Note: the PDK is modified. The flow below ran on ASAP7 with modified .lib files, in which the cells' delays, pin capacitances and power were randomly rescaled. The results are therefore not those of the original ASAP7. The other PDK files (.lef, .gds, wire RC) are unchanged.

## config.mk

```make
export PLATFORM = asap7
export DESIGN_NAME = if_id_fetch_stage
export DESIGN_NICKNAME = d
export VERILOG_FILES = /design/src/rtl/cpu_pkg.sv /design/src/rtl/fetch_skid_buf.sv /design/src/rtl/if_id_fetch_stage.sv
export SDC_FILE = /design/constraint.sdc
export NUM_CORES = 1
export LEC_CHECK = 0
export BUFFER_PORTS_ARGS = -buffer_cell BUFx2_ASAP7_75t_R
export CAP_MARGIN = 30
export CORE_ASPECT_RATIO = 0.8
export CORE_MARGIN = 1.2
export CORE_UTILIZATION = 40
export CORNER = TC
export CTS_BUF_LIST = BUFx16f_ASAP7_75t_R
export DETAILED_ROUTE_END_ITERATION = 8
export SLEW_MARGIN = 20
export SYNTH_ARGS = -nofsm -noshare
export SYNTH_HDL_FRONTEND = slang
export SYNTH_SLANG_ARGS = --single-unit
export TC_NLDM_LIB_FILES = /design/modified/asap7sc7p5t_AO_RVT_TT_nldm_211120.lib /design/modified/asap7sc7p5t_INVBUF_RVT_TT_nldm_220122.lib /design/modified/asap7sc7p5t_OA_RVT_TT_nldm_211120.lib /design/modified/asap7sc7p5t_SIMPLE_RVT_TT_nldm_211120.lib /design/modified/asap7sc7p5t_SEQ_RVT_TT_nldm_220123.lib
```

## constraint.sdc

```tcl
# times in ps, capacitances in fF
create_clock -name clk -period 280 [get_ports clk]
set_input_delay 56 -clock clk [delete_from_list [all_inputs] [get_ports clk]]
set_output_delay 56 -clock clk [all_outputs]
set_load 0.5 [all_outputs]
```

## src/rtl/cpu_pkg.sv

```systemverilog
// Shared definitions for the core front end: hazard-control encodings and fetch payloads.
package cpu_pkg;

  localparam int unsigned XLEN     = 32;
  localparam int unsigned SF_W     = 2;
  localparam int unsigned BR_W     = 2;

  // Bit positions inside the hazard unit's IF_ID_sf control
  localparam int unsigned SF_STALL = 1;
  localparam int unsigned SF_FLUSH = 0;

  // branch_ctrl encodings; 2'b11 is an alias of a PC-relative branch
  typedef enum logic [BR_W-1:0] {
    BR_NONE    = 2'b00,
    BR_BRANCH  = 2'b01,
    BR_JALR    = 2'b10,
    BR_BRANCH2 = 2'b11
  } br_ctrl_e;

  // Bubble encoding (addi x0,x0,0) and default reset PC
  localparam logic [XLEN-1:0] DEF_NOP_INST = 32'h0000_0013;
  localparam logic [XLEN-1:0] DEF_RESET_PC = 32'h0000_0000;

  // One fetched word together with the PC it came from
  typedef struct packed {
    logic [XLEN-1:0] inst;
    logic [XLEN-1:0] pc;
  } fetch_word_t;

  // JALR targets are halfword-aligned by clearing bit 0
  function automatic logic [XLEN-1:0] jalr_align(input logic [XLEN-1:0] t);
    return t & ~XLEN'(1);
  endfunction

endpackage

```

## src/rtl/fetch_skid_buf.sv

```systemverilog
// Single-entry holding register for the word that arrives from IM during a stall.
module fetch_skid_buf
  import cpu_pkg::*;
(
  input  logic        clk,
  input  logic        rst_n,
  input  logic        clear,
  input  logic        load,
  input  logic        drain,
  input  fetch_word_t load_word,
  output fetch_word_t word,
  output logic        vld
);

  // Clear beats load beats drain; contents only change on load
  always_ff @(posedge clk or negedge rst_n) begin
    if (!rst_n) begin
      word <= '0;
      vld  <= 1'b0;
    end else if (clear) begin
      vld  <= 1'b0;
    end else if (load) begin
      word <= load_word;
      vld  <= 1'b1;
    end else if (drain) begin
      vld  <= 1'b0;
    end
  end

endmodule

```

## src/rtl/if_id_fetch_stage.sv

```systemverilog
// Fetch stage and IF/ID pipeline register: PC sequencing, IM addressing, stall skid, flush bubbles.
module if_id_fetch_stage
  import cpu_pkg::*;
#(
  parameter logic [31:0]  RESET_PC = DEF_RESET_PC,
  parameter int unsigned  IM_AW    = 14,
  parameter logic [31:0]  NOP_INST = DEF_NOP_INST
) (
  input  logic             clk,
  input  logic             rst_n,
  input  logic             pc_stall,
  input  logic [1:0]       IF_ID_sf,
  input  logic [1:0]       branch_ctrl,
  input  logic [31:0]      branch_target,
  input  logic [31:0]      jalr_target,
  input  logic [31:0]      im_dout,
  output logic             im_oe,
  output logic [IM_AW-1:0] im_addr,
  output logic [31:0]      if_id_pc,
  output logic [31:0]      if_id_inst,
  output logic             if_id_valid
);

  logic [31:0] pc;
  logic [31:0] pc_nxt_c;
  logic [31:0] fetch_pc;
  logic        fetch_vld;
  logic        flush_c;
  logic        stall_c;
  logic        skid_load_c;
  logic        skid_drain_c;
  logic        skid_vld;
  fetch_word_t skid_word;
  fetch_word_t fetch_word_c;

  assign flush_c      = (branch_ctrl != BR_NONE) || IF_ID_sf[SF_FLUSH];
  assign stall_c      = IF_ID_sf[SF_STALL];
  assign im_addr      = pc[IM_AW+1:2];
  assign fetch_word_c = '{inst: im_dout, pc: fetch_pc};

  // Skid captures the in-flight word on a stall and is replayed on release
  assign skid_load_c  = !flush_c && stall_c && fetch_vld;
  assign skid_drain_c = !flush_c && !stall_c && skid_vld;

  // Next PC: redirects win, then hold, else sequential with natural 32-bit wrap
  always_comb begin
    pc_nxt_c = pc + 32'd4;
    case (branch_ctrl)
      BR_BRANCH, BR_BRANCH2: pc_nxt_c = branch_target;
      BR_JALR:               pc_nxt_c = jalr_align(jalr_target);
      default: begin
        if (pc_stall) pc_nxt_c = pc;
      end
    endcase
  end

  // PC register
  always_ff @(posedge clk or negedge rst_n) begin
    if (!rst_n) pc <= RESET_PC;
    else        pc <= pc_nxt_c;
  end

  // IM read enable rises on the first edge out of reset and stays high
  always_ff @(posedge clk or negedge rst_n) begin
    if (!rst_n) im_oe <= 1'b0;
    else        im_oe <= 1'b1;
  end

  // Track which PC the IM data belongs to; words fetched under stall/flush are dropped
  always_ff @(posedge clk or negedge rst_n) begin
    if (!rst_n) begin
      fetch_pc  <= '0;
      fetch_vld <= 1'b0;
    end else begin
      fetch_pc  <= pc;
      fetch_vld <= !(flush_c || stall_c);
    end
  end

  fetch_skid_buf u_skid (
    .clk       (clk),
    .rst_n     (rst_n),
    .clear     (flush_c),
    .load      (skid_load_c),
    .drain     (skid_drain_c),
    .load_word (fetch_word_c),
    .word      (skid_word),
    .vld       (skid_vld)
  );

  // IF/ID register: flush bubble, stall hold, then skid word, then fresh IM word
  always_ff @(posedge clk or negedge rst_n) begin
    if (!rst_n) begin
      if_id_inst  <= NOP_INST;
      if_id_pc    <= '0;
      if_id_valid <= 1'b0;
    end else if (flush_c) begin
      if_id_inst  <= NOP_INST;
      if_id_pc    <= fetch_pc;
      if_id_valid <= 1'b0;
    end else if (!stall_c) begin
      if (skid_vld) begin
        if_id_inst  <= skid_word.inst;
        if_id_pc    <= skid_word.pc;
        if_id_valid <= 1'b1;
      end else if (fetch_vld) begin
        if_id_inst  <= im_dout;
        if_id_pc    <= fetch_pc;
        if_id_valid <= 1'b1;
      end else begin
        if_id_inst  <= NOP_INST;
        if_id_pc    <= fetch_pc;
        if_id_valid <= 1'b0;
      end
    end
  end

`ifndef SYNTHESIS
  // Hazard-unit contract: PC hold matches IF/ID stall unless flushing; skid and fetch never collide
  always @(posedge clk) begin
    if (rst_n && !flush_c) assert (pc_stall == stall_c);
    if (rst_n && !flush_c && !stall_c) assert (!(skid_vld && fetch_vld));
  end
`endif

endmodule

```

## asap7_excerpts/config.mk

```make
# From asap7/config.mk (excerpt)
# A value set with ?= is a default, which the design's own settings replace.
export DONT_USE_CELLS          = *x1p*_ASAP7* *xp*_ASAP7*
export DONT_USE_CELLS          += SDF* ICG*
export MIN_ROUTING_LAYER       ?= M2
export MIN_CLK_ROUTING_LAYER   ?= M4
export MAX_ROUTING_LAYER       ?= M7
```

## asap7_excerpts/tech.lef

```lef
# From asap7/lef/asap7_tech_1x_201209.lef (excerpt)
LAYER M2
  TYPE ROUTING ;
  DIRECTION HORIZONTAL ;
  WIDTH 0.018 ;
  PITCH 0.045 0.036 ;
END M2
LAYER M3
  TYPE ROUTING ;
  DIRECTION VERTICAL ;
  PITCH 0.036 ;
  WIDTH 0.018 ;
END M3
LAYER M4
  TYPE ROUTING ;
  DIRECTION HORIZONTAL ;
  PITCH 0.048 ;
  WIDTH 0.024 ;
END M4
LAYER M5
  TYPE ROUTING ;
  DIRECTION VERTICAL ;
  PITCH 0.048 ;
  WIDTH 0.024 ;
END M5
LAYER M6
  TYPE ROUTING ;
  DIRECTION HORIZONTAL ;
  PITCH 0.064 ;
  WIDTH 0.032 ;
END M6
LAYER M7
  TYPE ROUTING ;
  DIRECTION VERTICAL ;
  PITCH 0.064 ;
  WIDTH 0.032 ;
  TYPE ROUTING ;
  DIRECTION VERTICAL ;
END M7
# From asap7/lef/asap7sc7p5t_28_R_1x_220121a.lef (excerpt)
SITE asap7sc7p5t
  CLASS CORE ;
  SIZE 0.054 BY 0.270 ;
END asap7sc7p5t
```

## asap7_excerpts/setRC.tcl

```tcl
# From asap7/setRC.tcl (excerpt)
# Resistance in kohm and capacitance in fF, per um of wire. Final timing uses extracted values instead.
set_layer_rc -layer M2 -resistance 4.62311E-02 -capacitance 1.84542E-01
set_layer_rc -layer M3 -resistance 3.63251E-02 -capacitance 1.53955E-01
set_layer_rc -layer M4 -resistance 2.03083E-02 -capacitance 1.89434E-01
set_layer_rc -layer M5 -resistance 1.93005E-02 -capacitance 1.71593E-01
set_layer_rc -layer M6 -resistance 1.18619E-02 -capacitance 1.76146E-01
set_layer_rc -layer M7 -resistance 1.25311E-02 -capacitance 1.47030E-01
set_wire_rc -signal -resistance 3.23151E-02 -capacitance 1.73323E-01
set_wire_rc -clock -resistance 5.13971E-02 -capacitance 1.44549E-01
```

## asap7_excerpts/modified/cells.lib

```liberty
/* modified .lib: these are not the original PDK's values */
/* An excerpt, not the whole library; the values are the modified ones that the flow read. Cells:
   for some kinds of gate, the type with the most total area after synthesis of run 1. It also
   covers part of the worst setup path after layout of run 1. Delay tables are given for some arcs
   of that path, cut to the rows and columns near its slews and loads. Further tables are examples,
   with their first few index points only. All files have the units and conditions of the first.
   Everything else is left out. */
/* /design/modified/asap7sc7p5t_AO_RVT_TT_nldm_211120.lib (modified) */
library (asap7sc7p5t_AO_RVT_TT_nldm_211120) {
  delay_model : table_lookup;
  capacitive_load_unit (1,ff);
  leakage_power_unit : "1pW";
  time_unit : "1ps";
  voltage_unit : "1V";
  nom_voltage : 0.7;
  lu_table_template (delay_template_7x7_x1) {
    variable_1 : input_net_transition;
    variable_2 : total_output_net_capacitance;
  }
  power_lut_template (power_template_7x7_x1) {
    variable_1 : input_transition_time;
    variable_2 : total_output_net_capacitance;
  }
  cell (AO21x1_ASAP7_75t_R) {
    area : 0.08748;
    leakage_power () {
      value : 234.173;
    }
    pin (Y) {
      direction : output;
      function : "(A1 * A2) + (B)";
      max_capacitance : 46.08;
      timing () {
        related_pin : "A1";
        timing_sense : positive_unate;
        timing_type : combinational;
        cell_rise (delay_template_7x7_x1) {
          index_1 ("5, 10");
          index_2 ("0.72, 1.44, 2.88");
          values ( \
            "8.41425, 10.0657, 13.0667", \
            "8.97335, 10.6241, 13.6222" \
          );
        }
      }
      internal_power () {
        related_pin : "B";
        when : "(!A1 * !A2)";
        rise_power (power_template_7x7_x1) {
          index_1 ("5, 10");
          index_2 ("0.72, 1.44");
          values ( \
            "0.105115, 0.109331", \
            "0.100788, 0.104766" \
          );
        }
      }
    }
    pin (A1) {
      direction : input;
      capacitance : 0.522663;
    }
    pin (A2) {
      direction : input;
      capacitance : 0.535819;
    }
    pin (B) {
      direction : input;
      capacitance : 0.536493;
    }
  }
}
/* /design/modified/asap7sc7p5t_INVBUF_RVT_TT_nldm_220122.lib (modified) */
library (asap7sc7p5t_INVBUF_RVT_TT_nldm_211120) {
  lu_table_template (delay_template_7x7_x1) {
    variable_1 : input_net_transition;
    variable_2 : total_output_net_capacitance;
  }
  cell (BUFx2_ASAP7_75t_R) {
    area : 0.0729;
    leakage_power () {
      value : 301.501;
    }
    pin (Y) {
      direction : output;
      function : "A";
      max_capacitance : 92.16;
      timing () {
        related_pin : "A";
        timing_sense : positive_unate;
        timing_type : combinational;
        cell_rise (delay_template_7x7_x1) {
          index_1 ("5, 10");
          index_2 ("1.44, 2.88, 5.76");
          values ( \
            "14.7396, 17.6254, 22.8257", \
            "16.2869, 19.112, 24.4076" \
          );
        }
      }
    }
    pin (A) {
      direction : input;
      capacitance : 0.491537;
    }
  }
  cell (INVx1_ASAP7_75t_R) {
    area : 0.04374;
    leakage_power () {
      value : 124.316;
    }
    pin (Y) {
      direction : output;
      function : "!A";
      max_capacitance : 46.08;
      timing () {
        related_pin : "A";
        timing_sense : negative_unate;
        timing_type : combinational;
        cell_rise (delay_template_7x7_x1) {
          index_1 ("5, 10");
          index_2 ("0.72, 1.44, 2.88");
          values ( \
            "4.62779, 6.59364, 10.4356", \
            "5.82857, 7.78265, 11.5996" \
          );
        }
      }
    }
    pin (A) {
      direction : input;
      capacitance : 0.650924;
    }
  }
}
/* /design/modified/asap7sc7p5t_OA_RVT_TT_nldm_211120.lib (modified) */
library (asap7sc7p5t_OA_RVT_TT_nldm_211120) {
  lu_table_template (delay_template_7x7_x1) {
    variable_1 : input_net_transition;
    variable_2 : total_output_net_capacitance;
  }
  cell (OA21x2_ASAP7_75t_R) {
    area : 0.10206;
    leakage_power () {
      value : 471.228;
    }
    pin (Y) {
      direction : output;
      function : "(A1 * B) + (A2 * B)";
      max_capacitance : 92.16;
      timing () {
        related_pin : "A1";
        timing_sense : positive_unate;
        timing_type : combinational;
        cell_rise (delay_template_7x7_x1) {
          index_1 ("5, 10, 20");
          index_2 ("1.44, 2.88");
          values ( \
            "10.9381, 12.8506", \
            "11.7268, 13.638", \
            "13.4435, 15.3256" \
          );
        }
      }
    }
    pin (A1) {
      direction : input;
      capacitance : 0.477028;
    }
    pin (A2) {
      direction : input;
      capacitance : 0.503006;
    }
    pin (B) {
      direction : input;
      capacitance : 0.492482;
    }
  }
}
/* /design/modified/asap7sc7p5t_SIMPLE_RVT_TT_nldm_211120.lib (modified) */
library (asap7sc7p5t_SIMPLE_RVT_TT_nldm_211120) {
  lu_table_template (delay_template_7x7_x1) {
    variable_1 : input_net_transition;
    variable_2 : total_output_net_capacitance;
  }
  power_lut_template (power_template_7x7_x1) {
    variable_1 : input_transition_time;
    variable_2 : total_output_net_capacitance;
  }
  cell (AND2x2_ASAP7_75t_R) {
    area : 0.08748;
    leakage_power () {
      value : 301.07;
    }
    pin (Y) {
      direction : output;
      function : "(A * B)";
      max_capacitance : 92.16;
    }
    pin (A) {
      direction : input;
      capacitance : 0.338328;
    }
    pin (B) {
      direction : input;
      capacitance : 0.368425;
    }
  }
  cell (AND5x1_ASAP7_75t_R) {
    area : 0.11664;
    pin (Y) {
      direction : output;
      function : "(A * B * C * D * E)";
      max_capacitance : 368.64;
      timing () {
        related_pin : "E";
        timing_sense : positive_unate;
        timing_type : combinational;
        cell_rise (delay_template_7x7_x1) {
          index_1 ("40, 80");
          index_2 ("5.76, 11.52");
          values ( \
            "49.3208, 66.9859", \
            "52.3834, 70.0859" \
          );
        }
      }
    }
    pin (A) {
      direction : input;
      capacitance : 0.360818;
    }
    pin (B) {
      direction : input;
      capacitance : 0.327363;
    }
    pin (C) {
      direction : input;
      capacitance : 0.326714;
    }
    pin (D) {
      direction : input;
      capacitance : 0.327721;
    }
    pin (E) {
      direction : input;
      capacitance : 0.353517;
    }
  }
  cell (NAND2x1_ASAP7_75t_R) {
    area : 0.08748;
    leakage_power () {
      value : 158.75;
    }
    pin (Y) {
      direction : output;
      function : "(!A) + (!B)";
      max_capacitance : 46.08;
      timing () {
        related_pin : "A";
        timing_sense : negative_unate;
        timing_type : combinational;
        cell_rise (delay_template_7x7_x1) {
          index_1 ("5, 10");
          index_2 ("0.72, 1.44, 2.88");
          values ( \
            "7.36774, 9.47232, 13.5772", \
            "8.58567, 10.7593, 14.8505" \
          );
        }
      }
    }
    pin (A) {
      direction : input;
      capacitance : 0.980281;
    }
    pin (B) {
      direction : input;
      capacitance : 0.980428;
    }
  }
  cell (NOR2x1_ASAP7_75t_R) {
    area : 0.08748;
    leakage_power () {
      value : 167.408;
    }
    pin (Y) {
      direction : output;
      function : "(!A * !B)";
      max_capacitance : 46.08;
      internal_power () {
        related_pin : "B";
        rise_power (power_template_7x7_x1) {
          index_1 ("5, 10");
          index_2 ("0.72, 1.44");
          values ( \
            "0.260012, 0.265108", \
            "0.251769, 0.25961" \
          );
        }
      }
    }
    pin (A) {
      direction : input;
      capacitance : 0.881197;
    }
    pin (B) {
      direction : input;
      capacitance : 0.895118;
    }
  }
  cell (NOR3x1_ASAP7_75t_R) {
    area : 0.16038;
    pin (Y) {
      direction : output;
      function : "(!A * !B * !C)";
      max_capacitance : 46.08;
      timing () {
        related_pin : "B";
        timing_sense : negative_unate;
        timing_type : combinational;
        cell_rise (delay_template_7x7_x1) {
          index_1 ("40, 80");
          index_2 ("2.88, 5.76, 11.52");
          values ( \
            "21.0852, 29.6367, 46.2597", \
            "26.0088, 36.1737, 53.8311" \
          );
        }
      }
    }
    pin (A) {
      direction : input;
      capacitance : 1.15794;
    }
    pin (B) {
      direction : input;
      capacitance : 1.12482;
    }
    pin (C) {
      direction : input;
      capacitance : 1.08698;
    }
  }
  cell (OR3x1_ASAP7_75t_R) {
    area : 0.08748;
    leakage_power () {
      value : 169.913;
    }
    pin (Y) {
      direction : output;
      function : "(A) + (B) + (C)";
      max_capacitance : 46.08;
      timing () {
        related_pin : "B";
        timing_sense : positive_unate;
        timing_type : combinational;
        cell_rise (delay_template_7x7_x1) {
          index_1 ("10, 20");
          index_2 ("0.72, 1.44");
          values ( \
            "11.8286, 14.1608", \
            "14.1333, 16.4816" \
          );
        }
      }
    }
    pin (A) {
      direction : input;
      capacitance : 0.585594;
    }
    pin (B) {
      direction : input;
      capacitance : 0.547531;
    }
    pin (C) {
      direction : input;
      capacitance : 0.547815;
    }
  }
  cell (OR3x2_ASAP7_75t_R) {
    area : 0.10206;
    pin (Y) {
      direction : output;
      function : "(A) + (B) + (C)";
      max_capacitance : 92.16;
      timing () {
        related_pin : "A";
        timing_sense : positive_unate;
        timing_type : combinational;
        cell_fall (delay_template_7x7_x1) {
          index_1 ("20, 40, 80");
          index_2 ("2.88, 5.76, 11.52");
          values ( \
            "30.7813, 35.8175, 44.2211", \
            "35.4165, 40.4431, 48.8303", \
            "43.1195, 48.2861, 56.8434" \
          );
        }
      }
    }
    pin (A) {
      direction : input;
      capacitance : 0.585545;
    }
    pin (B) {
      direction : input;
      capacitance : 0.545601;
    }
    pin (C) {
      direction : input;
      capacitance : 0.574665;
    }
  }
  cell (OR4x1_ASAP7_75t_R) {
    area : 0.10206;
    pin (Y) {
      direction : output;
      function : "(A) + (B) + (C) + (D)";
      max_capacitance : 46.08;
      timing () {
        related_pin : "A";
        timing_sense : positive_unate;
        timing_type : combinational;
        cell_fall (delay_template_7x7_x1) {
          index_1 ("10, 20, 40, 80");
          index_2 ("5.76, 11.52");
          values ( \
            "41.2365, 56.2226", \
            "43.0036, 58.0103", \
            "47.3059, 62.3016", \
            "54.6138, 69.7649" \
          );
        }
      }
    }
    pin (A) {
      direction : input;
      capacitance : 0.590213;
    }
    pin (B) {
      direction : input;
      capacitance : 0.546336;
    }
    pin (C) {
      direction : input;
      capacitance : 0.542299;
    }
    pin (D) {
      direction : input;
      capacitance : 0.56156;
    }
  }
  cell (TIEHIx1_ASAP7_75t_R) {
    area : 0.04374;
    leakage_power () {
      value : 1.30648;
    }
    pin (H) {
      direction : output;
      function : "1";
    }
  }
  cell (XOR2x2_ASAP7_75t_R) {
    area : 0.16038;
    leakage_power () {
      value : 390.051;
    }
    pin (Y) {
      direction : output;
      function : "(A * !B) + (!A * B)";
      max_capacitance : 92.16;
      timing () {
        related_pin : "A";
        timing_sense : positive_unate;
        timing_type : combinational;
        when : "!B";
        cell_rise (delay_template_7x7_x1) {
          index_1 ("5, 10, 20");
          index_2 ("1.44, 2.88");
          values ( \
            "15.4542, 18.0752", \
            "16.2635, 18.8827", \
            "17.7641, 20.3711" \
          );
        }
      }
    }
    pin (A) {
      direction : input;
      capacitance : 0.672211;
    }
    pin (B) {
      direction : input;
      capacitance : 0.709583;
    }
  }
}
/* /design/modified/asap7sc7p5t_SEQ_RVT_TT_nldm_220123.lib (modified) */
library (asap7sc7p5t_SEQ_RVT_TT_nldm_220123) {
  lu_table_template (delay_template_7x7) {
    variable_1 : input_net_transition;
    variable_2 : total_output_net_capacitance;
  }
  power_lut_template (passive_power_template_7x1) {
    variable_1 : input_transition_time;
  }
  cell (DFFASRHQNx1_ASAP7_75t_R) {
    area : 0.37908;
    leakage_power () {
      value : 510.742;
    }
    pin (QN) {
      direction : output;
      function : "IQN";
      max_capacitance : 46.08;
      timing () {
        related_pin : "CLK";
        timing_sense : non_unate;
        timing_type : rising_edge;
        cell_fall (delay_template_7x7) {
          index_1 ("10, 20");
          index_2 ("1.44, 2.88, 5.76");
          values ( \
            "40.7034, 46.8829, 56.0147", \
            "42.9875, 49.1682, 58.3016" \
          );
        }
      }
    }
    pin (CLK) {
      direction : input;
      capacitance : 0.342545;
      internal_power () {
        when : "(!D * !RESETN * !SETN * !QN)";
        rise_power (passive_power_template_7x1) {
          index_1 ("5, 10");
          values ( \
            "0.291045, 0.287878" \
          );
        }
      }
    }
    pin (D) {
      direction : input;
      capacitance : 0.415642;
    }
    pin (RESETN) {
      direction : input;
      capacitance : 0.547445;
    }
    pin (SETN) {
      direction : input;
      capacitance : 0.798793;
    }
    ff (IQN,IQNN) {
      clear : "!SETN";
      clocked_on : "CLK";
      next_state : "!D";
      preset : "!RESETN";
    }
  }
}
```

The following results are with the modified .lib, not the original.
# ---- After elaboration in Yosys (flattened, before gate mapping)
# Index checks and enable logic that the tools add are counted.
dict set report op_classes {
  n_reduce_logical 13
  muxes 16
  n_eq_ne 5
  bitwise 1
  add_sub_neg 1
}
# operator count
set op_table {}
lappend op_table {{2-to-1 mux 32 bit} 8}
lappend op_table {{one-hot mux 32 bit (2 select lines)} 1}
lappend op_table {{adder 32 x 3 -> 32 bit (second input constant)} 1}
lappend op_table {{2-to-1 mux 1 bit} 7}
lappend op_table {{equality test 2 bit (second input constant)} 2}
lappend op_table {{logical AND 1 bit} 4}
lappend op_table {{zero test 1 bit} 3}
lappend op_table {{inequality test 3 x 1 -> 1 bit (second input constant)} 1}
lappend op_table {{nonzero test 3 bit} 1}
lappend op_table {{equality test 2 x 1 -> 1 bit (second input constant)} 1}
lappend op_table {{logical OR 1 bit} 2}
lappend op_table {{inequality test 2 x 1 -> 1 bit (second input constant)} 1}
lappend op_table {{AND reduction 2 bit} 1}
lappend op_table {{nonzero test 2 bit} 1}
lappend op_table {{OR reduction 2 bit} 1}
lappend op_table {{inverter 1 bit} 1}
dict set report totals {
  in_bits 103
  ff_bits 196
  out_inout_bits 80
  elab_cells 46
}

# ---- Longest topological paths before layout
# Gate-level depths: netlist of run 1.
dict set report logic_depth {
  depth_word 8
  mapped_depth 9
  ltp_nobuf 5
}

# ---- Hierarchy
# A second synthesis of run 1 with hierarchy kept.
dict set report hier_totals {
  hier_cells 1114
  hier_area_um2 156.152
}
# module cells_each n_inst area_per_inst_um2 seq_area_each_um2
set by_module_without_submodules {}
lappend by_module_without_submodules {if_id_fetch_stage 831 1 113.228 49.659}
lappend by_module_without_submodules {fetch_skid_buf 283 1 42.924 24.640}

# ---- Worst setup path before layout of run 1
# OpenSTA, ideal clock, no wires.
dict set report synth_path {
  kind {in2reg}
  startpoint {input branch_ctrl[0]}
  endpoint {register if_id_inst[13]}
  required_time_ps 266.5
  slack_ps 58.2
  path_stages 7
  arrival_time_ps 208.3
  setup_ps 13.5
  cell_sequence {BUFx3 OR2x2 OR3x1 BUFx3 BUFx2 BUFx2 OAI22x1}
}
dict set report synth_between {
  elab_chain_len 3
  word_cells_on_any_way 4
  cone_classes {eq/ne (1); mux (1); reduce/logical (2)}
}
# element line
set synth_lines {}
lappend synth_lines {{start: declaration} if_id_fetch_stage.sv:13} ;# input logic [1:0] branch_ctrl,
lappend synth_lines {{nonzero test 2 bit *} if_id_fetch_stage.sv:36} ;# assign flush_c = (branch_ctrl != BR_NONE) || IF_ID_sf[SF_FLUSH];
lappend synth_lines {{logical OR 1 bit *} if_id_fetch_stage.sv:36}
lappend synth_lines {{inequality test 2 x 1 -> 1 bit (no source line) or 2-to-1 mux 32 bit (tied branches)} n/a}
lappend synth_lines {{end signal: assignment} if_id_fetch_stage.sv:103} ;# if_id_inst <= skid_word.inst;
lappend synth_lines {{end signal: assignment} if_id_fetch_stage.sv:107} ;# if_id_inst <= im_dout;
lappend synth_lines {{end: declaration} if_id_fetch_stage.sv:20} ;# output logic [31:0] if_id_inst,
# Every way passes the cells marked *; elsewhere a longest branch is shown, timed or not.
# A chain may end at the register's enable or synchronous reset.

# ---- Worst setup path in the final report of run 1
dict set report layout_path {
  startpoint {register pc[5]}
  endpoint {register pc[30]}
}
dict set report layout_between {
  elab_chain_len 3
}
# element line
set layout_lines {}
lappend layout_lines {{start: declaration} if_id_fetch_stage.sv:24} ;# logic [31:0] pc;
lappend layout_lines {{start signal: assignment} if_id_fetch_stage.sv:60} ;# else pc <= pc_nxt_c;
lappend layout_lines {{adder 32 x 3 -> 32 bit} if_id_fetch_stage.sv:47} ;# pc_nxt_c = pc + 32'd4;
lappend layout_lines {{2-to-1 mux 32 bit} if_id_fetch_stage.sv:52} ;# if (pc_stall) pc_nxt_c = pc;
lappend layout_lines {{one-hot mux 32 bit (2 select lines)} if_id_fetch_stage.sv:48} ;# case (branch_ctrl)
# Every way passes these cells. The select of a mux whose other input is x is not followed.

# ---- Use of the excerpt's cells after synthesis of run 1
# cell count area_um2
set synth_cell_usage {}
lappend synth_cell_usage {DFFASRHQNx1 196 74.300}
lappend synth_cell_usage {AO21x1 95 8.311}
lappend synth_cell_usage {NOR2x1 80 6.998}
lappend synth_cell_usage {AND2x2 75 6.561}
lappend synth_cell_usage {BUFx2 68 4.957}
lappend synth_cell_usage {INVx1 109 4.768}
lappend synth_cell_usage {OA21x2 44 4.491}
lappend synth_cell_usage {NAND2x1 39 3.412}
lappend synth_cell_usage {OR3x1 21 1.837}
lappend synth_cell_usage {OR4x1 17 1.735}
lappend synth_cell_usage {NOR3x1 2 0.321}
lappend synth_cell_usage {XOR2x2 1 0.160}
lappend synth_cell_usage {AND5x1 1 0.117}
lappend synth_cell_usage {OR3x2 1 0.102}
lappend synth_cell_usage {TIEHIx1 1 0.044}
lappend synth_cell_usage {{types not in the excerpt (18)} 192 24.276}
lappend synth_cell_usage {{all cells} 942 142.388}

# ---- Cell delays on the worst setup path of the routed design of run 1
# With extracted wires. A load is pins plus wire; the timer also models wire resistance, so a delay can differ from the table's value at that load.
dict set report layout_launch {
  kind {reg2reg}
  launch_clock_arrival_ps 49.0
}
# cell arc edge_in_out input_wire_delay_ps input_slew_ps fanout load_cap_fF arc_delay_ps
set layout_path_arcs {}
lappend layout_path_arcs {DFFASRHQNx1 {CLK -> QN} {rise -> fall} 0.0 10.2 5 4.59 52.1}
lappend layout_path_arcs {OR3x2 {A -> Y} {fall -> fall} 0.3 35.3 8 6.24 39.5}
lappend layout_path_arcs {OR4x1 {A -> Y} {fall -> fall} 1.3 25.1 7 7.05 47.1}
lappend layout_path_arcs {NOR3x1 {B -> Y} {fall -> rise} 0.8 44.7 9 7.01 33.5}
lappend layout_path_arcs {AND5x1 {E -> Y} {rise -> rise} 0.6 55.3 1 0.79 35.2}
lappend layout_path_arcs {OR3x1 {B -> Y} {rise -> rise} 0.1 13.1 1 0.48 11.8}
dict set report layout_path_end {
  arrival_time_ps 271.3
  required_time_ps 315.0
  slack_ps 43.7
}

The following results are with the modified .lib, not the original.
==> qor.log, run 1 <==
[synthesis] post-synthesis instance area 142 µm²
[status] result of the run finished, final reports clean
[worst_setup_path] endpoint required time on the critical path 315 ps
[layout] antenna fix cells 0
[synthesis] Netlist cell types 33
[drt] post-detailed-route DRC marker count 0
[worst_setup_path] endpoint class of the critical path register
[synthesis] area fraction in compound gates after synthesis 24.0%
[sta] maximum clock rate 4230 MHz
[sta] endpoints failing hold 0
[layout] post-route cell area 172 µm²
[sta] Final Hold Slack 19.2 ps
[power_and_ir_drop] power per standard cell area 12600 nW/µm²
[clock_network] Root Driver BUFx16f
[synthesis] xor and xnor fraction of the mapped netlist area 0.113%
[synthesis] main combinational cell family by area after synthesis compound AO/OA/AOI/OAI gates
[clock_network] worst-skew pair later-pin latency 50 ps
[placed_design] RePlAce Congestion 0.566
[drt] WL M3 1430 µm
[sta] number of slew-limit violations in the final report 0
[global_routing] total global routing track utilization 8.44%
[drt] drt initial violations 318
[die] top-level port count 183
[sta] post-route setup slack 43.7 ps
[drt] total iterations of the first detailed-routing run 4
[drt] M4 layer wire length in the routed design 271 µm
[drt] Via density 6.91
[clock_network] clock tree from TritonCTS built
[placed_design] placement-stage cell area 164 µm²
[drt] final wirelength 3150 µm
[synthesis] number of cells produced by synthesis 942
[synthesis] area share of fa/ha/maj cells after synthesis 0%
[drt] antenna-violating nets left 0
[clock_network] number of hold buffers added after cts 0
[die] die boundary width 23.5 µm
[placed_design] detailed placer's ending HPWL 2310 µm
[drt] routed length per instance 2.22 µm
[layout] fin nets 1384
[sta] Max Clock Skew 5.07 ps
[sta] Setup TNS 0 ps
[layout] proportion of layout cells with a drive suffix above 1 29.5%
[sta] unrepaired setup endpoints after global routing false
[worst_setup_path] largest fanout on the critical path 9
[synthesis] Synth Warn # 1
[global_routing] Remaining Overflow, GRT 0
[layout] synth-to-layout area growth 20.5%
[clock_network] maximum buffer depth of the clock tree 2
[sta] clock period minus worst slack 236 ps
[layout] fill count 1874
[placed_design] dpl ws 43.0 ps
[power_and_ir_drop] Max IR drop VDD 8370 µV
[sta] count of final setup violators 0
[flow_run] count of maximum capacitance violations 0
[synthesis] total of flip-flops plus latches after synthesis 196
[die] Chip Height 19.3 µm
[sta] Tcrit/Tclk final 84.4%
[clock_network] register clock-pin slew on the reported worst setup and hold paths 11 ps
[clock_network] Post CTS Setup Buffer Count 0
[clock_network] # H-tree levels 4
[clock_network] number of clock sinks 196
[hold_path] Hold Crit Class in2reg
[layout] final standard cell count with taps included and fillers excluded 1415
[synthesis] mean post-synth cell area 0.151 µm²
[global_routing] global-route wire length before repair 4870 µm
[synthesis] simple-gate share of the synthesized area 16.0%
[die] Std-Cell Rows 61
[sta] max_slew headroom 61.0%
[synthesis] sequential element share of the synthesized area 52.2%
[die] area of the core region 346 µm²
[die] area of the die 453 µm²
[placed_design] post-placement cell count 1384
[drt] wire length the detailed router placed on M2 1290 µm
[clock_network] Resized cells post-CTS 0
[global_routing] vias in the first global route 8917
[die] starting utilization of the core area 41.2%
[clock_network] CTS Buf Count 17
[worst_setup_path] Critical Path Source Type register
[power_and_ir_drop] static power due to leakage 244 nW
[worst_setup_path] Setup Crit Path Kind reg2reg
[global_routing] maximum number of pins on one net before global-route repair 81
[sta] Worst Max-Slew Pin Slew 125 ps
[placed_design] count of port buffers added during placement 181
[drt] via count 9784
[worst_setup_path] arrival time at the worst endpoint 271 ps
-- cell type report --
| class | instances | area (µm²) | area share, % |
|---|---|---|---|
| Clock inverter | 11 | 0.656 | 0.383 |
| Clock buffer | 20 | 6.42 | 3.74 |
| Multi-Input combinational cell | 556 | 57.2 | 33.3 |
| Tie cell | 197 | 8.62 | 5.02 |
| Timing Repair Buffer | 204 | 16.1 | 9.36 |
| Inverter | 109 | 4.77 | 2.78 |
| Tap cell | 122 | 3.56 | 2.07 |
| Sequential cell | 196 | 74.3 | 43.3 |
-- worst max-delay path: stages (launching register included) --
cell         delay (ps)
DFFASRHQNx1          52
OR3x2                40
OR4x1                47
NOR3x1               34
AND5x1               35
OR3x1                12
-- cell usage after synthesis --
cell type      n  area [µm²]
XOR2x2         1       0.160
DFFASRHQNx1  196        74.3
INVx1        109        4.77
BUFx2         68        4.96
OR3x2          1       0.102
OR4x1         17        1.74
OR5x1          5       0.583
OA22x2         7        1.02
NOR3x1         2       0.321
AO21x1        95        8.31
NAND2x1       39        3.41
AO221x1        5       0.729
AOI22x1       22        3.21
OAI21x1        7       0.816
NOR2x1        80        7.00
TIEHIx1        1      0.0437
OA21x2        44        4.49
AND3x1         3       0.262
AO211x2        1       0.233
AO22x1         6       0.787
AND2x2        75        6.56
OR2x2          7       0.612
OR3x1         21        1.84
AOI21x1       66        7.70
AND4x1         3       0.306
BUFx3         10       0.875
OA211x2        8       0.933
AOI211x1       1       0.175
AO32x1         4       0.467
OAI22x1       29        4.23
BUFx6f         2       0.292
AO222x2        6        1.05
AND5x1         1       0.117
-- state kept, by name, indices dropped and copies added (netlist names) --
register and count:
u_skid.word 64, fetch_vld 1, if_id_inst 32, fetch_pc 32
u_skid.vld 1, if_id_valid 1, im_oe 1, pc 32
if_id_pc 32
-- cell usage in the layout (no fill, tap or decap) --
master	instances
AO21x1	95
AOI22x1	22
AO222x2	6
XOR2x2	1
BUFx16f	20
OR2x2	7
AND3x1	3
OAI22x1	29
BUFx3	9
AO32x1	4
AND5x1	1
OAI21x1	7
BUFx4	1
BUFx6f	14
INVx2	6
AO211x2	1
INVx1	112
AO22x1	6
DFFASRHQNx1	196
OR4x1	17
AOI21x1	66
AOI211x1	1
AO221x1	5
NAND2x1	39
AND2x2	75
OA211x2	8
OR3x1	21
OA22x2	7
BUFx2	180
OA21x2	44
OR3x2	1
INVx4	2
TIEHIx1	197
OR5x1	5
NOR2x1	80
NOR3x1	2
AND4x1	3
-- per-stage QoR --
step | power (W) | util, %
final | 0.00216 | 49.6
after detailed placement | 0.00121 | 47.5
after global placement | 0.00121 | 47.5
after floorplan | 0.00111 | -
after CTS | 0.00217 | 49.6
after global routing | 0.00222 | 49.6
-- metal layers --
metal	vias up	part of all wire (%)	track usage, %
M1	3623	-	-
M2	5480	41	20.8
M3	551	46	15.8
M4	130	8.6	2.60
M5	0	4.6	2.52
M6	0	0	0
M7	-	0	0
-- kinds of logic (layout without fill, tap and decap cells) --
logic type	after synthesis	count (layout)
AO/OA/AOI/OAI	301	301
XOR/XNOR	1	1
flip-flops	196	196
buffers and inverters	189	344
other	1	197
AND/OR/NAND/NOR	254	254
-- power breakdown --
| part | switching (W) | internal, W |
|---|---|---|
| Clock | 0.000282 | 0.000677 |
| Combinational | 0.000128 | 0.000176 |
| Sequential | 0.0000680 | 0.000827 |
-- worst paths after layout --
path,from,endpoint,slack (ps),depth (start not counted)
max in group asynchronous,rst_n,fetch_pc[11]$_DFF_PN0_,173,2
min,branch_target[12],pc[12]$_DFFE_PN0P_,19,3
min in group asynchronous,rst_n,u_skid.word[57]$_DFFE_PN0P_,27,1
max,pc[5]$_DFFE_PN0P_,pc[30]$_DFFE_PN0P_,44,5
min reg2reg,pc[31]$_DFFE_PN0P_,fetch_pc[31]$_DFF_PN0_,31,1
max reg2reg,pc[5]$_DFFE_PN0P_,pc[30]$_DFFE_PN0P_,44,5
Power figures use the tool's default switching activity.
==> inputs of run 2 (changes only) <==
==> constraint.sdc (replaced) <==
# times in ps, capacitances in fF
create_clock -name clk -period 250 [get_ports clk]
set_input_delay 50 -clock clk [delete_from_list [all_inputs] [get_ports clk]]
set_output_delay 50 -clock clk [all_outputs]
set_load 0.5 [all_outputs]
The following results are with the modified .lib, not the original.
==> qor.log, run 2 (same netlist as run 1, synthesis figures left out) <==
[drt] post-detailed-route DRC marker count 0 [unchanged]
[drt] Via density 6.97 [+0.79%]
[drt] via count 9924 [+1.4%]
[clock_network] CTS Buf Count 17 [unchanged]
[die] die boundary width 23.5 µm [unchanged]
[clock_network] register clock-pin slew on the reported worst setup and hold paths 12 ps [about the same]
[power_and_ir_drop] power per standard cell area 13900 nW/µm² [+10%]
[global_routing] vias in the first global route 8977 [+0.67%]
[sta] Worst Max-Slew Pin Slew 185 ps [+60.0 ps]
[hold_path] count of cells along the worst hold path 3 [unchanged]
[clock_network] Root Driver BUFx16f
[clock_network] worst-skew pair later-pin latency 51 ps [about the same]
[worst_setup_path] worst stage delay on the critical path 52 ps [about the same]
[global_routing] total global routing track utilization 8.65% [+0.21 points]
[clock_network] # H-tree levels 4 [unchanged]
[clock_network] number of hold buffers added after cts 0 [unchanged]
[drt] total iterations of the first detailed-routing run 4 [unchanged]
[layout] largest register by flop count u_skid.word
[layout] leading cell types in the layout, fill and taps excluded TIEHIx1, DFFASRHQNx1, BUFx2
[layout] number of flip-flops under the largest register name 64 [unchanged]
[die] area of the core region 346 µm² [unchanged]
[layout] antenna fix cells 0 [unchanged]
[clock_network] clock tree from TritonCTS built
[drt] routed length per instance 2.25 µm [+1.3%]
[clock_network] Post CTS Setup Buffer Count 0 [unchanged]
[worst_setup_path] critical path, cell by cell OR3x2 -> OR4x1 -> NOR3x1 -> AND5x1 -> OR3x1
[clock_network] number of clock sinks 196 [unchanged]
[hold_path] Hold Crit Class in2reg
[worst_setup_path] slowest CP cell DFFASRHQNx1
[placed_design] detailed placer's ending HPWL 2350 µm [+1.8%]
[sta] Tcrit/Tclk final 87.1% [+2.7 points]
[die] starting utilization of the core area 41.2% [unchanged]
[worst_setup_path] endpoint class of the critical path register
[placed_design] count of port buffers added during placement 181 [unchanged]
[global_routing] maximum number of pins on one net before global-route repair 63 [-22%]
[status] result of the run finished, final reports clean
[power_and_ir_drop] Max IR drop VDD 6170 µV [-26%]
[die] Std-Cell Rows 61 [unchanged]
[worst_setup_path] category of cells accounting for the largest share of critical-path delay simple AND/OR/NAND/NOR gates
[layout] commonest non-fill, non-tap cell in the layout TIEHIx1
[clock_network] Resized cells post-CTS 0 [unchanged]
[drt] WL M3 1460 µm [+1.6%]
[global_routing] Remaining Overflow, GRT 0 [unchanged]
[layout] proportion of layout cells with a drive suffix above 1 30.1% [+0.56 points]
[worst_setup_path] logic depth of the worst register-to-register path 5 [unchanged]
[clock_network] maximum buffer depth of the clock tree 2 [unchanged]
[worst_setup_path] endpoint required time on the critical path 286 ps [-29 ps]
[sta] endpoints failing hold 0 [unchanged]
[drt] wire length the detailed router placed on M2 1360 µm [+4.9%]
[sta] count of final setup violators 0 [unchanged]
[sta] unrepaired setup endpoints after global routing false
[global_routing] global-route wire length before repair 4990 µm [+2.3%]
[drt] drt initial violations 226 [-29%]
[die] Chip Height 19.3 µm [unchanged]
[worst_setup_path] largest fanout on the critical path 9 [unchanged]
[placed_design] post-placement cell count 1392 [+0.58%]
[worst_setup_path] critical path buffer and inverter count 0 [unchanged]
[die] area of the die 453 µm² [unchanged]
[sta] number of slew-limit violations in the final report 0 [unchanged]
[layout] fin nets 1392 [+0.58%]
[sta] maximum clock rate 4590 MHz [+8.6%]
[worst_setup_path] Critical Path Source Type register
[hold_path] startpoint of the lowest-slack hold path branch_target[12]
[drt] final wirelength 3210 µm [+1.9%]
[worst_setup_path] reg2reg end pc[30]$_DFFE_PN0P_
[worst_setup_path] arrival time at the worst endpoint 253 ps [-18 ps]
[worst_setup_path] reg2reg setup slack 32 ps [-11 ps]
[hold_path] endpoint of the worst hold-timing path pc[12]$_DFFE_PN0P_
[placed_design] RePlAce Congestion 0.563 [-0.37%]
[drt] antenna-violating nets left 0 [unchanged]
[layout] final standard cell count with taps included and fillers excluded 1424 [+0.64%]
[die] top-level port count 183 [unchanged]
[drt] M4 layer wire length in the routed design 244 µm [-10%]
[worst_setup_path] startpoint of the worst-slack reg-to-reg timing path pc[5]$_DFFE_PN0P_
[sta] Setup TNS 0 ps [unchanged]
[flow_run] count of maximum capacitance violations 0 [unchanged]
[sta] max_slew headroom 42.3% [-19 points]
[sta] Max Clock Skew 5.95 ps [+0.877 ps]
[power_and_ir_drop] static power due to leakage 248 nW [+1.5%]
[sta] clock period minus worst slack 218 ps [-18.6 ps]
[worst_setup_path] Setup Crit Path Kind reg2reg
[layout] synth-to-layout area growth 20.9%
-- run 2: cell types whose count changed in the layout (fill, tap and decap cells not counted) --
cell	previous run	this run
INVx5	0	1
INVx3	0	1
INVx2	6	3
INVx4	2	6
BUFx3	9	14
INVx1	112	111
INVx6	0	1
BUFx16f	20	18
BUFx6f	14	17
-- run 2: where the power goes --
group          internal (W)  leakage, nW  total [W]  switching, W
registers          0.000926         60.5    0.00100     0.0000766
clock network      0.000707         23.2    0.00105      0.000339
logic              0.000199          164   0.000343      0.000144
-- run 2: area by class of cell --
class,instances,area [µm²]
Fill cell,1879,174
Inverter,109,4.77
Tie cell,197,8.62
Timing Repair Buffer,212,16.9
Clock inverter,14,1.08
Multi-Input combinational cell,556,57.2
Tap cell,122,3.56
Clock buffer,18,5.77
Sequential cell,196,74.3
-- run 2: worst max path at each step --
| stage | start | to | slack [ps] | cells past startpoint |
|---|---|---|---|---|
| 2_1_floorplan | pc[5]$_DFFE_PN0P_ | pc[28]$_DFFE_PN0P_ | 32 | 7 |
| 5_1_grt | pc[2]$_DFFE_PN0P_ | pc[21]$_DFFE_PN0P_ | 26 | 6 |
| 3_3_place_gp | branch_ctrl[0] | if_id_pc[26]$_DFFE_PN0P_ | 33 | 7 |
| 4_1_cts | pc[5]$_DFFE_PN0P_ | pc[30]$_DFFE_PN0P_ | 34 | 5 |
| 3_5_place_dp | branch_ctrl[0] | if_id_pc[26]$_DFFE_PN0P_ | 33 | 7 |
| 6_report | pc[5]$_DFFE_PN0P_ | pc[30]$_DFFE_PN0P_ | 32 | 5 |
-- run 2: worst register-to-register path, stage by stage, from the launching register on --
cell,delay [ps]
DFFASRHQNx1,52
OR3x2,40
OR4x1,36
NOR3x1,29
AND5x1,36
OR3x1,12
-- run 2: routing by layer --
layer	global-route usage (%)	share of wire, %
M5	2.69	4.6
M2	21.6	42
M4	2.26	7.6
M6	0	0
M7	0	0
M3	16.1	45
-- run 2: metrics by stage --
step                      power [W]  util (%)  cell area (µm²)  setup WS, ps  hold slack, ps
final                       0.00239      49.8              172          32.3            12.8
after global routing        0.00246      49.8              172          26.2            10.3
after CTS                   0.00241      49.8              172          34.4            8.45
after detailed placement    0.00136      47.8              165          32.8            34.2
after global placement      0.00136      47.8              165          33.3            33.7
after floorplan             0.00124         -              151          32.2            31.4
==> inputs of run 3 (changes only) <==
--- a/config.mk
+++ b/config.mk
@@ -9,10 +9,11 @@
 export CAP_MARGIN = 30
 export CORE_ASPECT_RATIO = 0.8
 export CORE_MARGIN = 1.2
-export CORE_UTILIZATION = 40
+export CORE_UTILIZATION = 57
 export CORNER = TC
 export CTS_BUF_LIST = BUFx16f_ASAP7_75t_R
 export DETAILED_ROUTE_END_ITERATION = 8
+export PLACE_DENSITY = 0.82
 export SLEW_MARGIN = 20
 export SYNTH_ARGS = -nofsm -noshare
 export SYNTH_HDL_FRONTEND = slang
==> constraint.sdc (replaced) <==
# times in ps, capacitances in fF
create_clock -name clk -period 230 [get_ports clk]
set_input_delay 46 -clock clk [delete_from_list [all_inputs] [get_ports clk]]
set_output_delay 46 -clock clk [all_outputs]
set_load 0.5 [all_outputs]
The following results are with the modified .lib, not the original.
==> qor.log, run 3 (same netlist as run 1, synthesis figures left out) <==
[global_routing] M3 layer usage reported by global route 20.7% [+4.6 points]
[layout] total area of sequential cells 74.3 µm² [unchanged]
[clock_network] worst-skew pair later-pin latency 51 ps [about the same]
[layout] proportion of layout cells with a drive suffix above 1 31.2% [+1.1 points]
[die] die boundary width 20.1 µm [-15%]
[drt] Via density 7.12 [+2.1%]
[layout] largest register by flop count u_skid.word
[sta] max_slew headroom 65.5% [+23 points]
[die] area of the die 332 µm² [-27%]
[power_and_ir_drop] Max IR drop VDD 8030 µV [+30%]
[worst_setup_path] endpoint class of the critical path register
[sta] clock period minus worst slack 212 ps [-5.62 ps]
[drt] antenna-violating nets left 0 [unchanged]
[layout] final core utilization 71.7% [+22 points]
[worst_setup_path] largest fanout on the critical path 8 [-1]
[layout] fill count 1228 [-35%]
[drt] via count 10100 [+1.9%]
[global_routing] GR peak layer M2
[drt] drt initial violations 358 [+58%]
[global_routing] global-route wire length before repair 4760 µm [-4.6%]
[sta] Max Clock Skew 5.22 ps [-0.729 ps]
[placed_design] detailed placer's ending HPWL 2220 µm [-5.8%]
[drt] post-detailed-route DRC marker count 0 [unchanged]
[status] result of the run finished, final reports clean
[hold_path] Hold Crit Class in2reg
[placed_design] count of port buffers added during placement 181 [unchanged]
[drt] routed length per instance 2.09 µm [-7.4%]
[worst_setup_path] Critical Path Source Type register
[clock_network] register clock-pin slew on the reported worst setup and hold paths 11 ps [about the same]
[power_and_ir_drop] static power due to leakage 252 nW [+1.8%]
[clock_network] clock tree from TritonCTS built
[global_routing] GR Util M2 25.9% [+4.3 points]
[global_routing] vias in the first global route 9186 [+2.3%]
[global_routing] maximum number of pins on one net before global-route repair 63 [unchanged]
[layout] area used by multi-input combinational logic 57.2 µm² [unchanged]
[worst_setup_path] arrival time at the worst endpoint 257 ps [+3 ps]
[worst_setup_path] reg2reg end pc[19]$_DFFE_PN0P_
[sta] Tcrit/Tclk final 92.2% [+5.1 points]
[layout] fin nets 1409 [+1.2%]
[placed_design] RePlAce Congestion 0.583 [+3.4%]
[die] Std-Cell Rows 51 [-16%]
[die] area of the core region 242 µm² [-30%]
[sta] Setup TNS 0 ps [unchanged]
[drt] total iterations of the first detailed-routing run 4 [unchanged]
[clock_network] CTS Buf Count 17 [unchanged]
[drt] final wirelength 2970 µm [-7.5%]
[worst_setup_path] endpoint required time on the critical path 275 ps [-11 ps]
[sta] maximum clock rate 4720 MHz [+2.6%]
[sta] endpoints failing hold 0 [unchanged]
[clock_network] maximum buffer depth of the clock tree 2 [unchanged]
[clock_network] Root Driver BUFx16f
[layout] commonest non-fill, non-tap cell in the layout TIEHIx1
[die] Chip Height 16.5 µm [-14%]
[sta] unrepaired setup endpoints after global routing false
[layout] number of flip-flops under the largest register name 64 [unchanged]
[power_and_ir_drop] power per standard cell area 15100 nW/µm² [+9.0%]
[hold_path] startpoint of the lowest-slack hold path branch_target[5]
[clock_network] Resized cells post-CTS 0 [unchanged]
[clock_network] # H-tree levels 4 [unchanged]
[sta] Worst Max-Slew Pin Slew 110 ps [-74.3 ps]
[global_routing] M4 capacity usage during global routing 3.93% [+1.7 points]
[flow_run] count of maximum capacitance violations 0 [unchanged]
[clock_network] number of clock sinks 196 [unchanged]
[sta] number of slew-limit violations in the final report 0 [unchanged]
[worst_setup_path] startpoint of the worst-slack reg-to-reg timing path pc[3]$_DFFE_PN0P_
[die] top-level port count 183 [unchanged]
[clock_network] Post CTS Setup Buffer Count 0 [unchanged]
[sta] count of final setup violators 0 [unchanged]
[hold_path] count of cells along the worst hold path 3 [unchanged]
[global_routing] total global routing track utilization 10.9% [+2.2 points]
[global_routing] Remaining Overflow, GRT 0 [unchanged]
[die] starting utilization of the core area 58.7% [+18 points]
[worst_setup_path] logic depth of the worst register-to-register path 6 [+1]
[clock_network] number of hold buffers added after cts 0 [unchanged]
[layout] leading cell types in the layout, fill and taps excluded TIEHIx1, DFFASRHQNx1, BUFx2
[worst_setup_path] reg2reg setup slack 18 ps [-14 ps]
[layout] synth-to-layout area growth 22.1%
[worst_setup_path] Setup Crit Path Kind reg2reg
[layout] antenna fix cells 0 [unchanged]
[hold_path] endpoint of the worst hold-timing path pc[5]$_DFFE_PN0P_
[run 3: how the worst max path moves through the flow]
stage | end | depth (start not counted) | startpoint | slack [ps]
after floorplan | pc[28]$_DFFE_PN0P_ | 7 | pc[5]$_DFFE_PN0P_ | 12
after global placement | u_skid.word[35]$_DFFE_PN0P_ | 7 | branch_ctrl[1] | 18
after detailed placement | u_skid.word[38]$_DFFE_PN0P_ | 7 | branch_ctrl[1] | 18
after CTS | pc[19]$_DFFE_PN0P_ | 6 | pc[3]$_DFFE_PN0P_ | 20
after global routing | pc[19]$_DFFE_PN0P_ | 6 | pc[3]$_DFFE_PN0P_ | 14
final | pc[19]$_DFFE_PN0P_ | 6 | pc[3]$_DFFE_PN0P_ | 18
[run 3: metrics by stage]
step           hold WS, ps  power [W]  instances  setup slack [ps]  instance area, µm²
6_report              8.85    0.00263       1421              17.9                 174
3_3_place_gp          33.8    0.00148       1389              18.2                 166
2_1_floorplan         27.9    0.00135       1138              12.2                 151
5_1_grt               7.02    0.00270       1421              13.9                 174
4_1_cts               5.64    0.00264       1421              20.3                 174
3_5_place_dp          34.1    0.00149       1389              17.8                 166
[run 3: routing by layer]
| metal | vias up | routed length (µm) | share of wire, % |
|---|---|---|---|
| M1 | 3674 | - | - |
| M4 | 132 | 384 | 13 |
| M6 | 0 | 0 | 0 |
| M3 | 765 | 1410 | 48 |
| M7 | - | 0 | 0 |
| M5 | 4 | 116 | 3.9 |
| M2 | 5540 | 1050 | 35 |
[run 3: report_power, final]
part | switching, W | internal (W)
combinational | 0.000166 | 0.000227
clock | 0.000397 | 0.000761
sequential | 0.0000772 | 0.00101
total | 0.000639 | 0.00199
[run 3: area by class of cell]
| cell class | instances | share of cell area [%] |
|---|---|---|
| flip-flops and latches | 196 | 42.7 |
| repair buffers | 229 | 10.5 |
| clock inverters | 15 | 1.38 |
| clock buffers | 17 | 3.14 |
| inverters | 109 | 2.74 |
| tie cells | 197 | 4.96 |
| well taps | 102 | 1.71 |
| multi-input cells | 556 | 32.9 |
[run 3: critical path: stages (launching register included)]
cell         delay, ps
DFFASRHQNx1         49
OR3x1               38
OR4x1               38
BUFx3               23
OR3x1               25
AND4x1              14
OR2x2               16
